===== config.mk =====
export PLATFORM = asap7
export DESIGN_NAME = multi_cycle_controller
export DESIGN_NICKNAME = d
export VERILOG_FILES = /design/src/rtl/multi_cycle_controller_pkg.sv /design/src/rtl/multi_cycle_controller_alu_decoder.sv /design/src/rtl/multi_cycle_controller.sv
export SDC_FILE = /design/constraint.sdc
export NUM_CORES = 1
export LEC_CHECK = 0
export BUFFER_PORTS_ARGS = -buffer_cell BUFx2_ASAP7_75t_R
export CORE_MARGIN = 2
export CORE_UTILIZATION = 52
export CORNER = BC
export DETAILED_ROUTE_END_ITERATION = 7
export GPL_TIMING_DRIVEN = 0
export PLACE_DENSITY = 0.88
export SETUP_SLACK_MARGIN = 40.0
export SYNTH_ARGS = -nofsm -noshare
export SYNTH_HDL_FRONTEND = slang
export SYNTH_SLANG_ARGS = --single-unit

===== constraint.sdc =====
# times in ps, capacitances in fF
create_clock -name clk -period 180 [get_ports clk]
set_input_delay 18 -clock clk [delete_from_list [all_inputs] [get_ports clk]]
set_output_delay 18 -clock clk [all_outputs]
set_load 0.5 [all_outputs]

===== src/rtl/multi_cycle_controller_pkg.sv =====
// Shared types and encodings for the multi-cycle RISC-V controller:
// FSM states, ALU/immediate/mux select codes and opcode constants.
package multi_cycle_controller_pkg;

  typedef enum logic [3:0] {
    START,
    FETCH,
    DECODE,
    MEM_ADR,
    MEM_RD,
    MEM_WB,
    MEM_WR,
    EXEC_R,
    EXEC_I,
    ALU_WB,
    BRANCH,
    JAL,
    JALR,
    JALR_LINK,
    LUI,
    HALT
  } state_t;

  // Which rule set the ALU decoder applies in the current state
  typedef enum logic [1:0] {
    ALU_CLS_ADD,
    ALU_CLS_R,
    ALU_CLS_I,
    ALU_CLS_BRANCH
  } alu_class_t;

  localparam logic [2:0] ALU_ADD = 3'b000;
  localparam logic [2:0] ALU_SUB = 3'b001;
  localparam logic [2:0] ALU_AND = 3'b010;
  localparam logic [2:0] ALU_OR  = 3'b011;
  localparam logic [2:0] ALU_XOR = 3'b100;
  localparam logic [2:0] ALU_SLT = 3'b101;

  localparam logic [2:0] IMM_I = 3'b000;
  localparam logic [2:0] IMM_S = 3'b001;
  localparam logic [2:0] IMM_B = 3'b010;
  localparam logic [2:0] IMM_J = 3'b011;
  localparam logic [2:0] IMM_U = 3'b100;

  localparam logic [1:0] RES_ALUOUT    = 2'b00;
  localparam logic [1:0] RES_READDATA  = 2'b01;
  localparam logic [1:0] RES_ALURESULT = 2'b10;
  localparam logic [1:0] RES_IMMEXT    = 2'b11;

  localparam logic [1:0] SRCA_PC    = 2'b00;
  localparam logic [1:0] SRCA_OLDPC = 2'b01;
  localparam logic [1:0] SRCA_RS1   = 2'b10;

  localparam logic [1:0] SRCB_RS2  = 2'b00;
  localparam logic [1:0] SRCB_IMM  = 2'b01;
  localparam logic [1:0] SRCB_FOUR = 2'b10;

  localparam logic [6:0] OP_LOAD   = 7'b0000011;
  localparam logic [6:0] OP_STORE  = 7'b0100011;
  localparam logic [6:0] OP_RTYPE  = 7'b0110011;
  localparam logic [6:0] OP_ITYPE  = 7'b0010011;
  localparam logic [6:0] OP_BRANCH = 7'b1100011;
  localparam logic [6:0] OP_JAL    = 7'b1101111;
  localparam logic [6:0] OP_JALR   = 7'b1100111;
  localparam logic [6:0] OP_LUI    = 7'b0110111;

  // Immediate format depends only on the opcode; anything unlisted reads as I-type
  function automatic logic [2:0] imm_src_of(input logic [6:0] op);
    case (op)
      OP_STORE:  return IMM_S;
      OP_BRANCH: return IMM_B;
      OP_JAL:    return IMM_J;
      OP_LUI:    return IMM_U;
      default:   return IMM_I;
    endcase
  endfunction

endpackage


===== src/rtl/multi_cycle_controller_alu_decoder.sv =====
// ALU decoder: maps the state class, funct3 and funct7b5 to an aluControl code.
module alu_decoder
  import multi_cycle_controller_pkg::*;
(
  input  logic [1:0] i_alu_class,
  input  logic [2:0] i_funct3,
  input  logic       i_funct7b5,
  output logic [2:0] o_alu_control
);

  alu_class_t w_class;
  logic       w_is_sub;

  assign w_class  = alu_class_t'(i_alu_class);
  // Immediate forms never subtract, so bit 30 of an addi immediate is ignored
  assign w_is_sub = (w_class == ALU_CLS_R) && i_funct7b5;

  always_comb begin
    o_alu_control = ALU_ADD;
    case (w_class)
      ALU_CLS_R, ALU_CLS_I: begin
        case (i_funct3)
          3'b000:  o_alu_control = w_is_sub ? ALU_SUB : ALU_ADD;
          3'b010:  o_alu_control = ALU_SLT;
          3'b100:  o_alu_control = ALU_XOR;
          3'b110:  o_alu_control = ALU_OR;
          3'b111:  o_alu_control = ALU_AND;
          default: o_alu_control = ALU_ADD;
        endcase
      end
      ALU_CLS_BRANCH: o_alu_control = i_funct3[2] ? ALU_SLT : ALU_SUB;
      default:        o_alu_control = ALU_ADD;
    endcase
  end

endmodule


===== src/rtl/multi_cycle_controller.sv =====
// Moore-style multi-cycle RISC-V control FSM. Define ILLEGAL_TRAP_EN to make an
// illegal opcode park the controller in HALT; otherwise it executes as a NOP.
module multi_cycle_controller
  import multi_cycle_controller_pkg::*;
(
  input  logic       clk,
  input  logic       rst,
  input  logic [6:0] opcode,
  input  logic [2:0] funct3,
  input  logic       funct7b5,
  input  logic       zero,
  input  logic       lt,
  output logic       pcWrite,
  output logic       irWrite,
  output logic       adrSrc,
  output logic       memWrite,
  output logic       regWrite,
  output logic [1:0] resultSrc,
  output logic [1:0] aluSrcA,
  output logic [1:0] aluSrcB,
  output logic [2:0] aluControl,
  output logic [2:0] immSrc,
  output logic       halted
);

`ifdef ILLEGAL_TRAP_EN
  localparam state_t ILLEGAL_NEXT = HALT;
`else
  localparam state_t ILLEGAL_NEXT = FETCH;
`endif

  state_t     r_state;
  state_t     w_next_state;
  alu_class_t w_alu_class;
  logic [2:0] w_dec_alu_control;
  logic       w_branch_flag;
  logic       w_branch_taken;

  always_ff @(posedge clk or negedge rst) begin
    if (!rst) r_state <= START;
    else      r_state <= w_next_state;
  end

  always_comb begin
    w_next_state = r_state;
    case (r_state)
      START:  w_next_state = FETCH;
      FETCH:  w_next_state = DECODE;
      DECODE: begin
        case (opcode)
          OP_LOAD, OP_STORE: w_next_state = MEM_ADR;
          OP_RTYPE:          w_next_state = EXEC_R;
          OP_ITYPE:          w_next_state = EXEC_I;
          OP_BRANCH:         w_next_state = BRANCH;
          OP_JAL:            w_next_state = JAL;
          OP_JALR:           w_next_state = JALR;
          OP_LUI:            w_next_state = LUI;
          default:           w_next_state = ILLEGAL_NEXT;
        endcase
      end
      MEM_ADR:   w_next_state = (opcode == OP_STORE) ? MEM_WR : MEM_RD;
      MEM_RD:    w_next_state = MEM_WB;
      MEM_WB:    w_next_state = FETCH;
      MEM_WR:    w_next_state = FETCH;
      EXEC_R:    w_next_state = ALU_WB;
      EXEC_I:    w_next_state = ALU_WB;
      ALU_WB:    w_next_state = FETCH;
      BRANCH:    w_next_state = FETCH;
      JAL:       w_next_state = ALU_WB;
      JALR:      w_next_state = JALR_LINK;
      JALR_LINK: w_next_state = ALU_WB;
      LUI:       w_next_state = FETCH;
      HALT:      w_next_state = HALT;
      default:   w_next_state = START;
    endcase
  end

  always_comb begin
    w_alu_class = ALU_CLS_ADD;
    case (r_state)
      EXEC_R:  w_alu_class = ALU_CLS_R;
      EXEC_I:  w_alu_class = ALU_CLS_I;
      BRANCH:  w_alu_class = ALU_CLS_BRANCH;
      default: w_alu_class = ALU_CLS_ADD;
    endcase
  end

  alu_decoder u_alu_decoder (
    .i_alu_class   (w_alu_class),
    .i_funct3      (funct3),
    .i_funct7b5    (funct7b5),
    .o_alu_control (w_dec_alu_control)
  );

  // funct3[2] picks signed compare vs equality; funct3[0] inverts the sense
  assign w_branch_flag  = funct3[2] ? lt : zero;
  assign w_branch_taken = w_branch_flag ^ funct3[0];

  // rst gates every output so reset silences the datapath without waiting for clk
  always_comb begin
    pcWrite    = 1'b0;
    irWrite    = 1'b0;
    adrSrc     = 1'b0;
    memWrite   = 1'b0;
    regWrite   = 1'b0;
    halted     = 1'b0;
    resultSrc  = RES_ALUOUT;
    aluSrcA    = SRCA_PC;
    aluSrcB    = SRCB_RS2;
    aluControl = ALU_ADD;
    immSrc     = IMM_I;
    if (rst) begin
      immSrc     = imm_src_of(opcode);
      aluControl = w_dec_alu_control;
      case (r_state)
        FETCH: begin
          irWrite   = 1'b1;
          pcWrite   = 1'b1;
          aluSrcA   = SRCA_PC;
          aluSrcB   = SRCB_FOUR;
          resultSrc = RES_ALURESULT;
        end
        DECODE: begin
          aluSrcA = SRCA_OLDPC;
          aluSrcB = SRCB_IMM;
        end
        MEM_ADR, EXEC_I, JALR: begin
          aluSrcA = SRCA_RS1;
          aluSrcB = SRCB_IMM;
        end
        MEM_RD: adrSrc = 1'b1;
        MEM_WB: begin
          resultSrc = RES_READDATA;
          regWrite  = 1'b1;
        end
        MEM_WR: begin
          adrSrc   = 1'b1;
          memWrite = 1'b1;
        end
        EXEC_R: begin
          aluSrcA = SRCA_RS1;
          aluSrcB = SRCB_RS2;
        end
        ALU_WB: begin
          resultSrc = RES_ALUOUT;
          regWrite  = 1'b1;
        end
        BRANCH: begin
          aluSrcA   = SRCA_RS1;
          aluSrcB   = SRCB_RS2;
          resultSrc = RES_ALUOUT;
          pcWrite   = w_branch_taken;
        end
        JAL, JALR_LINK: begin
          aluSrcA   = SRCA_OLDPC;
          aluSrcB   = SRCB_FOUR;
          resultSrc = RES_ALUOUT;
          pcWrite   = 1'b1;
        end
        LUI: begin
          resultSrc = RES_IMMEXT;
          regWrite  = 1'b1;
        end
        HALT:    halted = 1'b1;
        default: ;
      endcase
    end
  end

endmodule


== Word level (Yosys, flattened, before mapping) ==
Cells that the tools add are included.

* Reductions and logical operators: 13
* Equality and inequality tests: 30
* Bitwise gates (word level): 1
* Multiplexer cells: 30

{| class="wikitable"
|+ Operators with widths
! kind !! number
|-
| 4-bit == test (second input constant) || 8
|-
| 4-bit one-hot mux with 8 select lines || 1
|-
| 4-bit one-hot mux with 7 select lines || 1
|-
| 7-bit by 6-bit == test with 1-bit output (second input constant) || 3
|-
| 7-bit == test (second input constant) || 3
|-
| 4-bit by 3-bit == test with 1-bit output (second input constant) || 4
|-
| 3-bit one-hot mux with 5 select lines || 1
|-
| 1-bit two-way mux || 13
|-
| 2-bit one-hot mux with 3 select lines || 2
|-
| 3-bit one-hot mux with 4 select lines || 1
|-
| 3-bit == test (second input constant) || 3
|-
| 3-bit two-way mux || 3
|-
| 3-bit OR reduction || 3
|-
| 4-bit by 2-bit == test with 1-bit output (second input constant) || 2
|-
| 2-bit two-way mux || 4
|-
| 2-bit one-hot mux with 2 select lines || 2
|-
| 4-bit OR reduction || 2
|-
| 7-bit by 2-bit == test with 1-bit output (second input constant) || 1
|-
| 7-bit by 5-bit == test with 1-bit output (second input constant) || 1
|-
| 3-bit one-hot mux with 2 select lines || 1
|-
| 2-bit OR reduction || 3
|-
| 6-bit OR reduction || 1
|-
| 5-bit OR reduction || 1
|-
| 2-bit == test (second input constant) || 2
|-
| 8 further kinds || 8
|}

* Logic and storage cells: 75
* Input bits: 15
* Flip-flop bits (word level): 4

== Longest topological paths before layout ==
Gate-level depths: netlist of the first run.

* Depth in word-level cells: 8
* Mapped depth: 6

== Cells and area by module ==
Synthesis of the first run repeated with hierarchy kept, for this count alone.

* Cells, all modules: 120
* Area, all modules: 12.276 sq um

{| class="wikitable"
|+ By module, submodules not included
! module !! area each (sq um) !! times used !! cells each
|-
| multi_cycle_controller || 11.052 || 1 || 107
|-
| alu_decoder || 1.225 || 1 || 13
|}

== Worst setup path after synthesis of the first run ==
Ideal clock, no wire load.

* Kind: reg2out
* Start: register r_state[3]
* End: output pcWrite
* Buffers on the path: 2
* Stages on the path, launching flop included: 7
* Data required time: 162.0 ps
* Data arrival time: 138.2 ps
* Slack: 23.8 ps
* Cell sequence: DFFASRHQNx1 BUFx6f XOR2x1 NOR2x1 OA211x2 BUFx6f AO21x2

* Longest elaborated chain between the ends: 4

{| class="wikitable"
|+ Ends and longest elaborated chain
! item !! line !! text
|-
| start: declaration || multi_cycle_controller.sv:32 || <nowiki>state_t r_state;</nowiki>
|-
| start signal: assignment || multi_cycle_controller.sv:41 || <nowiki>else r_state <= w_next_state;</nowiki>
|-
| 4-bit == test / 4-bit by 1-bit == test with 1-bit output (equally long branches) || multi_cycle_controller.sv:115 || <nowiki>case (r_state)</nowiki>
|-
| 3-bit OR reduction (no source line) || - ||
|-
| 1-bit one-hot mux with 2 select lines * || multi_cycle_controller.sv:115 ||
|-
| 1-bit two-way mux * || multi_cycle_controller.sv:112 || <nowiki>if (rst) begin</nowiki>
|-
| end: declaration || multi_cycle_controller.sv:13 || <nowiki>output logic pcWrite,</nowiki>
|}

Every way passes the cells marked *; elsewhere a longest branch is shown, timed or not.

== Worst setup path in the final report of the first run ==
* Start: register r_state[2]
* End: output pcWrite

Same word-level chain as after synthesis.

==> results of run 1 <==
how the worst max path moves through the flow:
stage / end / slack, ps / cells after the start
after CTS: aluControl[2] / -15 / 7
final: pcWrite / -17 / 7
after global placement: pcWrite / 6 / 7
after global routing: pcWrite / -22 / 7
after floorplan: pcWrite / 24 / 6
after detailed placement: pcWrite / 5 / 7
cell type report:
type / instances / share of cell area
clock buffer: 3 / 0.0120
tap: 34 / 0.0545
tie: 4 / 0.00962
sequential: 4 / 0.0833
multi-input combinational: 87 / 0.532
inverter: 13 / 0.0369
buffer: 12 / 0.0857
timing repair buffer: 42 / 0.186
cell usage after synthesis, drive strengths merged:
cell / count
AOI22: 1
TIEHI: 1
OR3: 3
OA21: 6
AO21: 7
XNOR2: 3
NOR2: 3
INV: 13
NAND2: 1
AND5: 3
AND2: 13
NOR3: 2
AO32: 2
AOI21: 1
AND3: 18
AOI211: 1
AO221: 3
AND4: 10
XOR2: 2
AO211: 1
BUF: 12
OA211: 7
DFFASRHQN: 4
metal layers:
layer / track usage / wire length (um)
M4: 0.0251 / 50
M5: 0.0182 / 19
M3: 0.108 / 181
M2: 0.106 / 115
M7: 0 / 0
M6: 0 / 0
through the flow:
| step | utilization | TNS (ps) |
|---|---|---|
| detailed placement | 0.732 | 0 |
| global placement | 0.732 | 0 |
| global route | 0.807 | -152 |
| finish | 0.807 | -111 |
| floorplan | - | 0 |
| CTS | 0.799 | -101 |
critical path, cell delays in order, from the launching register on:
cell and delay (ps):
DFFASRHQNx1 41, BUFx6f 17, XOR2x1 19, NOR2x1 9
OA211x2 23, BUFx6f 13, AO21x2 17, BUFx3 12
kinds of logic after synthesis:
logic type                count (synthesis)  synth area share
buffers and inverters                    25             0.163
DFF                                       4             0.116
xor gates and xnor gates                  5            0.0624
AOI/OAI and AO/OA                        29             0.262
other                                     1           0.00334
and+or+nand+nor                          53             0.394
where the power goes:
part,internal [mW],switching [mW]
Clock,0.0219,0.0134
Combinational,0.292,0.230
Sequential,0.0512,0.0134
Total,0.365,0.257
what timing repair did:
action	CTS	global route
hold buffers	2	0
gates cloned	0	0
gates resized for setup	11	2
setup buffers	10	1
hold endpoints to repair	4	0
setup endpoints to repair	19	20
pin swaps	3	4
==> flow_summary.yaml, run 1 <==
drt:
  drc: 0
  final_antenna_net_count: 0
  vias: 1324
  drt_iter0_drc: 46
  wl_per_cell_um: 1.84
  viasPerCell: 6.65
  dr.pass1.iters: 4
  wirelength_um: 366
cells_and_area:
  fillers: 117
  final_area_um2: 18.2
  ff_latch_area_um2: 1.52
  multi_input_area_um2: 9.68
  layout_common_cells: "BUFx2 (28), BUFx3 (20), AND3x1 (17)"
  fin_nets: 182
  drive_above_1_share: 0.600
  reg_top3: "r_state: 4 flops"
  syn2layout_area_growth_pct: 39.1
  diodes: 0
  largest_reg_flops: 4
  largest_register: "r_state"
  layout.cells.most_common: "BUFx2"
  final_cells: 199
status:
  violations: "negative setup slack"
  status: "complete, but fails checks"
timing:
  hold_viol_final: 0
  setup_viol: 9
  max_slew_margin: 0.868
  rsz0062_at_grt: "true"
  finalMaxSlewViolations: 0
  fin_crit_ps: 197
  tightest_slew_ps: 42.4
  fin_skew_ps: 0.828
  whs_ps: 11.2
  fmax_ghz: 5.09
  finalCritPeriodShare: 1.09
  layout_setup_ws_ps: -16.6
yosys:
  yosysWarningCount: 1
  ys_ff_latch: 4
  netlist-cell-type-count: 33
  ys_seq_area_frac: 0.116
  netlist_top_cells_area: "DFFASRHQNx1 (12%), AND3x1 (11%), AND4x1 (7.8%)"
  synth_cells: 117
  avgSynthCellArea_um2: 0.112
  synth_area_leader_cell: "DFFASRHQNx1"
  yosys.area.top_type_share: 0.116
  synth_area_um2: 13.1
placed_design:
  port_buffers: 29
  pre_cts_ws_ps: 5.45
  gp_congestion: 0.510
  dp_cells: 183
  hpwl_um: 260
  placed_cell_area_um2: 16.5
grt:
  grt_pass1_vias: 1258
  grt-ovfl-total: 0
  grt_use_total: 0.0530
  grt_start_max_net_pins: 11
  grt_pass1_wl_um: 567
hold_path:
  hp-class: "input port to async pin"
critical_path:
  worstSetupStartpointType: "flop"
  path_class: "flop to output pin"
  reg2reg_depth: 6
  crit_start: "r_state[2]"
  r2r_start: "r_state[3]"
  critPathArrivalTime_ps: 179
  worstPathRequired_ps: 162
  r2r_slack_ps: 14
  rr_endpoint: "r_state[2]"
  worstPathMaxFanout: 6
  cp-end-kind: "output pin"
floorplan:
  io_pins: 33
  dieArea_um2: 81.3
  rows: 17
  start_util: 0.580
  die_w_um: 9.02
  die_y_um: 9.02
  core-area_um2: 22.6
power_and_ir_drop:
  finalPower_mw: 0.622
  ir_worst_vdd_mv: 15.0
  power_leakage_nw: 12.6
  power.density_nw_per_um2: 34200
cts:
  cts_buffer_depth: 2
  cts.sinks: 4
  cts_tree: "done"
  htree_levels: 1
  clkTransAtPathRegs_ps: 7
  clock-root-buffer: "BUFx2"
  clk_latency_ps: 25
  cts_inserted_buffers: 3
flow_run:
  cap_violations: 0
No activity file was read; power rests on OpenSTA's default activity.
==> run 2, diff against run 1 <==
PLACE_DENSITY = default   (was 0.88)
PLACE_DENSITY_LB_ADDON = 0.2   (was default)
==> run 2 against run 1 <==
Clock power increased by 4%; critical path depth decreased by 1; die area unchanged; sequential share of layout area decreased by 0.47 points; combinational power increased by 13%; wire length increased by 10%; sequential power decreased by 0.6%; global-route usage decreased by 0.069 points; final cell count increased by 3.5%; the flow still finishes with violations (negative setup slack).
==> flow_summary.yaml, run 2 (synthesized netlist as in run 1, its figures left out) <==
cts:
  cts_buffer_depth: 2
  cts_tree: "done"
  clkTransAtPathRegs_ps: 8
  cts_inserted_buffers: 3
  clk_latency_ps: 26
  clock-root-buffer: "BUFx2"
  htree_levels: 1
  cts.sinks: 4
critical_path:
  rr_endpoint: "r_state[2]"
  worstPathMaxFanout: 7
  worstSetupStartpointType: "flop"
  r2r_slack_ps: -4
  critical_path.max_stage_delay_ps: 42
  cp-end-kind: "output pin"
  critPathArrivalTime_ps: 181
  worstPathRequired_ps: 162
  cp_slowest_cell: "DFFASRHQNx1"
  worstPathCellList: "BUFx6f > INVx2 > AND4x1 > OA21x2 > AND3x1 > BUFx2"
  r2r_start: "r_state[2]"
  path_class: "flop to output pin"
  reg2reg_depth: 8
timing:
  setup_viol: 13
  finalMaxSlewViolations: 0
  tightest_slew_ps: 40.5
  fin_skew_ps: 1.12
  finalCritPeriodShare: 1.11
  fmax_ghz: 5.03
  max_slew_margin: 0.874
  layout_setup_ws_ps: -18.9
  hold_viol_final: 0
  fin_crit_ps: 199
  rsz0062_at_grt: "true"
flow_run:
  cap_violations: 0
grt:
  grt-ovfl-total: 0
  grt_use_total: 0.0523
  grt_start_max_net_pins: 11
  grt_pass1_wl_um: 554
  grt_pass1_vias: 1218
floorplan:
  core-area_um2: 22.6
  die_y_um: 9.02
  io_pins: 33
  rows: 17
  die_w_um: 9.02
  start_util: 0.580
  dieArea_um2: 81.3
drt:
  viasPerCell: 6.84
  wl_per_cell_um: 1.96
  wl_m3_um: 202
  dr.pass1.iters: 2
  wirelength_um: 403
  wl_m2_um: 128
  drt_iter0_drc: 12
  final_antenna_net_count: 0
  vias: 1409
  drc: 0
  dr_wl_m4_um: 53
power_and_ir_drop:
  ir_worst_vdd_mv: 14.8
  power.density_nw_per_um2: 35900
  power_leakage_nw: 14.0
  finalPower_mw: 0.692
placed_design:
  dp_cells: 183
  pre_cts_ws_ps: 3.82
  port_buffers: 29
  gp_congestion: 0.507
  hpwl_um: 259
cells_and_area:
  layout.cells.most_common: "BUFx2"
  largest_reg_flops: 4
  syn2layout_area_growth_pct: 47.5
  layout_common_cells: "BUFx2 (28), BUFx3 (21), AND3x1 (17)"
  drive_above_1_share: 0.616
  fin_nets: 189
  reg_top3: "r_state: 4 flops"
  diodes: 0
  largest_register: "r_state"
  final_cells: 206
status:
  status: "complete, but fails checks"
  violations: "negative setup slack"
hold_path:
  hp-class: "input port to async pin"
==> run 2: worst max-delay path: cells and delay by family, from the launching register on <==
kind	cells	cell delay [ps]
simple gates	2	47
buf+inv	3	45
flops	1	42
compound gates	1	19
==> run 2: stage by stage <==
| step | area, um^2 | hold slack, ps | util | TNS (ps) |
|---|---|---|---|---|
| 2_1_floorplan | 13.4 | 1.10 | - | 0 |
| 3_3_place_gp | 16.5 | 16.8 | 0.732 | 0 |
| 3_5_place_dp | 16.5 | 17.0 | 0.732 | 0 |
| 4_1_cts | 18.2 | 10.7 | 0.809 | -96.8 |
| 5_1_grt | 19.3 | 9.59 | 0.855 | -181 |
| 6_report | 19.3 | 10.3 | 0.855 | -133 |
==> run 2: cell type report <==
cell class / instances / area [um^2]
multi-input combinational: 87 / 9.78
fill: 101 / 3.27
tap: 34 / 0.991
inverter: 13 / 0.671
tie: 4 / 0.175
buffer: 12 / 1.59
clock buffer: 3 / 0.219
timing repair buffer: 49 / 4.34
sequential: 4 / 1.52
==> run 2: metal layers <==
| metal | up-vias | part of all wire | track usage |
|---|---|---|---|
| M1 | 530 | - | - |
| M2 | 739 | 0.32 | 0.101 |
| M3 | 115 | 0.50 | 0.106 |
| M4 | 25 | 0.13 | 0.0298 |
| M5 | 0 | 0.045 | 0.0182 |
| M6 | 0 | 0 | 0 |
| M7 | - | 0 | 0 |
==> run 2: report_power, final <==
part           total [mW]  leakage (nW)  switching, mW  internal [mW]
registers          0.0642         0.443         0.0130         0.0512
clock network      0.0368         0.130         0.0148         0.0220
logic               0.591          13.5          0.245          0.346
==> run 2: what timing repair did <==
action / 4_1_cts / 5_1_grt
pin swaps: 2 / 11
hold endpoints to repair: 4 / 0
setup buffers: 11 / 7
hold buffers: 2 / 0
resized for setup: 10 / 8
gates cloned: 0 / 0
endpoints found under the setup margin: 19 / 20
==> run 2: worst max path at each step <==
| stage | from | end | slack (ps) | depth (start not counted) |
|---|---|---|---|---|
| final | r_state[2] | aluControl[1] | -19 | 6 |
| after global routing | r_state[2] | aluControl[1] | -22 | 6 |
| after CTS | r_state[2] | pcWrite | -16 | 7 |
| after detailed placement | r_state[2] | pcWrite | 4 | 7 |
| after global placement | r_state[3] | pcWrite | 6 | 7 |
| after floorplan | r_state[3] | pcWrite | 24 | 6 |
==> run 3, diff against run 2 <==
PLACE_DENSITY = 0.82   (was default)
PLACE_DENSITY_LB_ADDON = default   (was 0.2)
==> run 3 against run 2 <==
The run still ends with negative setup slack unresolved; power rose by 1.1%; count of clock-buffer cells in the layout did not move; largest power group unchanged; wire length fell by 2.0%; via count fell by 4.3%; final cell count fell by 0.49%; die area did not move.
==> flow_summary.yaml, run 3 (synthesized netlist as in run 1, its figures left out) <==
status:
  status: "complete, but fails checks"
  violations: "negative setup slack"
timing:
  tightest_slew_ps: 42.9
  layout_setup_ws_ps: -16.5
  fin_skew_ps: 0.695
  max_slew_margin: 0.866
  rsz0062_at_grt: "true"
  finalMaxSlewViolations: 0
  fin_crit_ps: 197
  setup_viol: 11
  fmax_ghz: 5.09
  finalCritPeriodShare: 1.09
  hold_viol_final: 0
power_and_ir_drop:
  power.density_nw_per_um2: 35900
  seqPwrFrac: 0.093
  finalPower_mw: 0.699
  internal-power_mw: 0.424
  power_switching_mw: 0.276
  clock_power_share: 0.049
  switching_share: 0.394
  ir_worst_vdd_mv: 20.8
  power_leakage_nw: 14.1
  power_frac_comb: 0.858
grt:
  grt-ovfl-total: 0
  grt_pass1_wl_um: 611
  grt_start_max_net_pins: 11
  grt_pass1_vias: 1303
  grt_use_total: 0.0570
floorplan:
  die_w_um: 9.02
  dieArea_um2: 81.3
  rows: 17
  die_y_um: 9.02
  start_util: 0.580
  io_pins: 33
  core-area_um2: 22.6
placed_design:
  hpwl_um: 269
  pre_cts_ws_ps: 6.38
  gp_congestion: 0.530
  port_buffers: 29
cells_and_area:
  diodes: 0
  fin_nets: 188
  drive_above_1_share: 0.632
  layout_common_cells: "BUFx3 (26), BUFx2 (23), AND3x1 (17)"
  largest_reg_flops: 4
  largest_register: "r_state"
  syn2layout_area_growth_pct: 48.8
  fillers: 96
  layout.cells.most_common: "BUFx3"
  reg_top3: "r_state: 4 flops"
drt:
  dr.pass1.iters: 4
  vias: 1348
  dr_wl_m4_um: 42
  wl_per_cell_um: 1.93
  wl_m2_um: 133
  drt_iter0_drc: 19
  wl_m3_um: 207
  final_antenna_net_count: 0
  drc: 0
  viasPerCell: 6.58
  wirelength_um: 395
cts:
  clk_latency_ps: 25
  cts_tree: "done"
  htree_levels: 1
  clkTransAtPathRegs_ps: 7
  cts.sinks: 4
  cts_buffer_depth: 2
  cts_inserted_buffers: 3
  clock-root-buffer: "BUFx2"
critical_path:
  r2r_start: "r_state[2]"
  worstSetupStartpointType: "flop"
  worstPathMaxFanout: 8
  cp-end-kind: "output pin"
  critPathArrivalTime_ps: 179
  worstPathRequired_ps: 162
  path_class: "flop to output pin"
  crit_start: "r_state[2]"
hold_path:
  hp-class: "input port to async pin"
flow_run:
  cap_violations: 0
run 3: cell count changes in the layout (fill, tap and decap cells not counted), moves of 2 or more:
cell and change:
BUFx2 -5, BUFx6f -2, BUFx3 +5, AND4x1 -2
AND4x2 +2, INVx2 -2, INVx3 +2
run 3: final timing paths:
| path | endpoint | slack (ps) | cells after the start |
|---|---|---|---|
| worst min-delay path | r_state[1] | 12 | 3 |
| min in group clk | r_state[0] | 27 | 4 |
| worst max register to register | r_state[2] | 6 | 7 |
| max in group asynchronous | r_state[2] | 157 | 3 |
| worst min register to register | r_state[3] | 74 | 3 |
| worst max-delay path | pcWrite | -17 | 7 |
run 3: routing by layer:
metal	part of all wire	track usage
M7	0	0
M4	0.11	0.0149
M6	0	0
M2	0.34	0.110
M5	0.030	0.0161
M3	0.52	0.132
run 3: timing repair:
action | in CTS | in global routing
endpoints found under the setup margin | 19 | 21
cloned | 1 | 0
resized for setup | 21 | 11
pin swaps | 9 | 8
hold endpoints to repair | 4 | 4
setup buffers | 13 | 3
run 3: area by class of cell:
class                           instances  area [um^2]  area share
Buffer                                 12         1.57      0.0809
Tap cell                               34        0.991      0.0509
Sequential cell                         4         1.52      0.0779
Inverter                               13        0.700      0.0360
Tie cell                                4        0.175     0.00899
Multi-Input combinational cell         87         9.89       0.508
Clock buffer                            3        0.219      0.0112
Timing Repair Buffer                   48         4.40       0.226
run 3: power by group through the flow:
| stage | clock network [mW] | logic [mW] | registers [mW] |
|---|---|---|---|
| floorplan | 0 | 0.354 | 0.0635 |
| global placement | 0 | 0.417 | 0.0645 |
| detailed placement | 0 | 0.419 | 0.0645 |
| CTS | 0.0346 | 0.548 | 0.0641 |
| global route | 0.0362 | 0.616 | 0.0662 |
| finish | 0.0345 | 0.600 | 0.0648 |
run 3: worst max-delay path: stages, from the launching register on:
cell         delay, ps
DFFASRHQNx1         41
BUFx6f              18
XOR2x1              21
NOR2x1               9
OA211x2             23
BUFx6f              13
AO21x2              17
BUFx3               12
run 3: per-stage QoR:
| step | utilization | hold WS [ps] | cells | TNS (ps) | cell area, um^2 |
|---|---|---|---|---|---|
| 6_report | 0.863 | 12.0 | 205 | -105 | 19.5 |
| 5_1_grt | 0.863 | 11.4 | 205 | -162 | 19.5 |
| 4_1_cts | 0.829 | -11.9 | 200 | -85.4 | 18.7 |
| 3_5_place_dp | 0.732 | 16.9 | 183 | 0 | 16.5 |
| 3_3_place_gp | 0.732 | 16.2 | 183 | 0 | 16.5 |
| 2_1_floorplan | - | 1.10 | 120 | 0 | 13.4 |
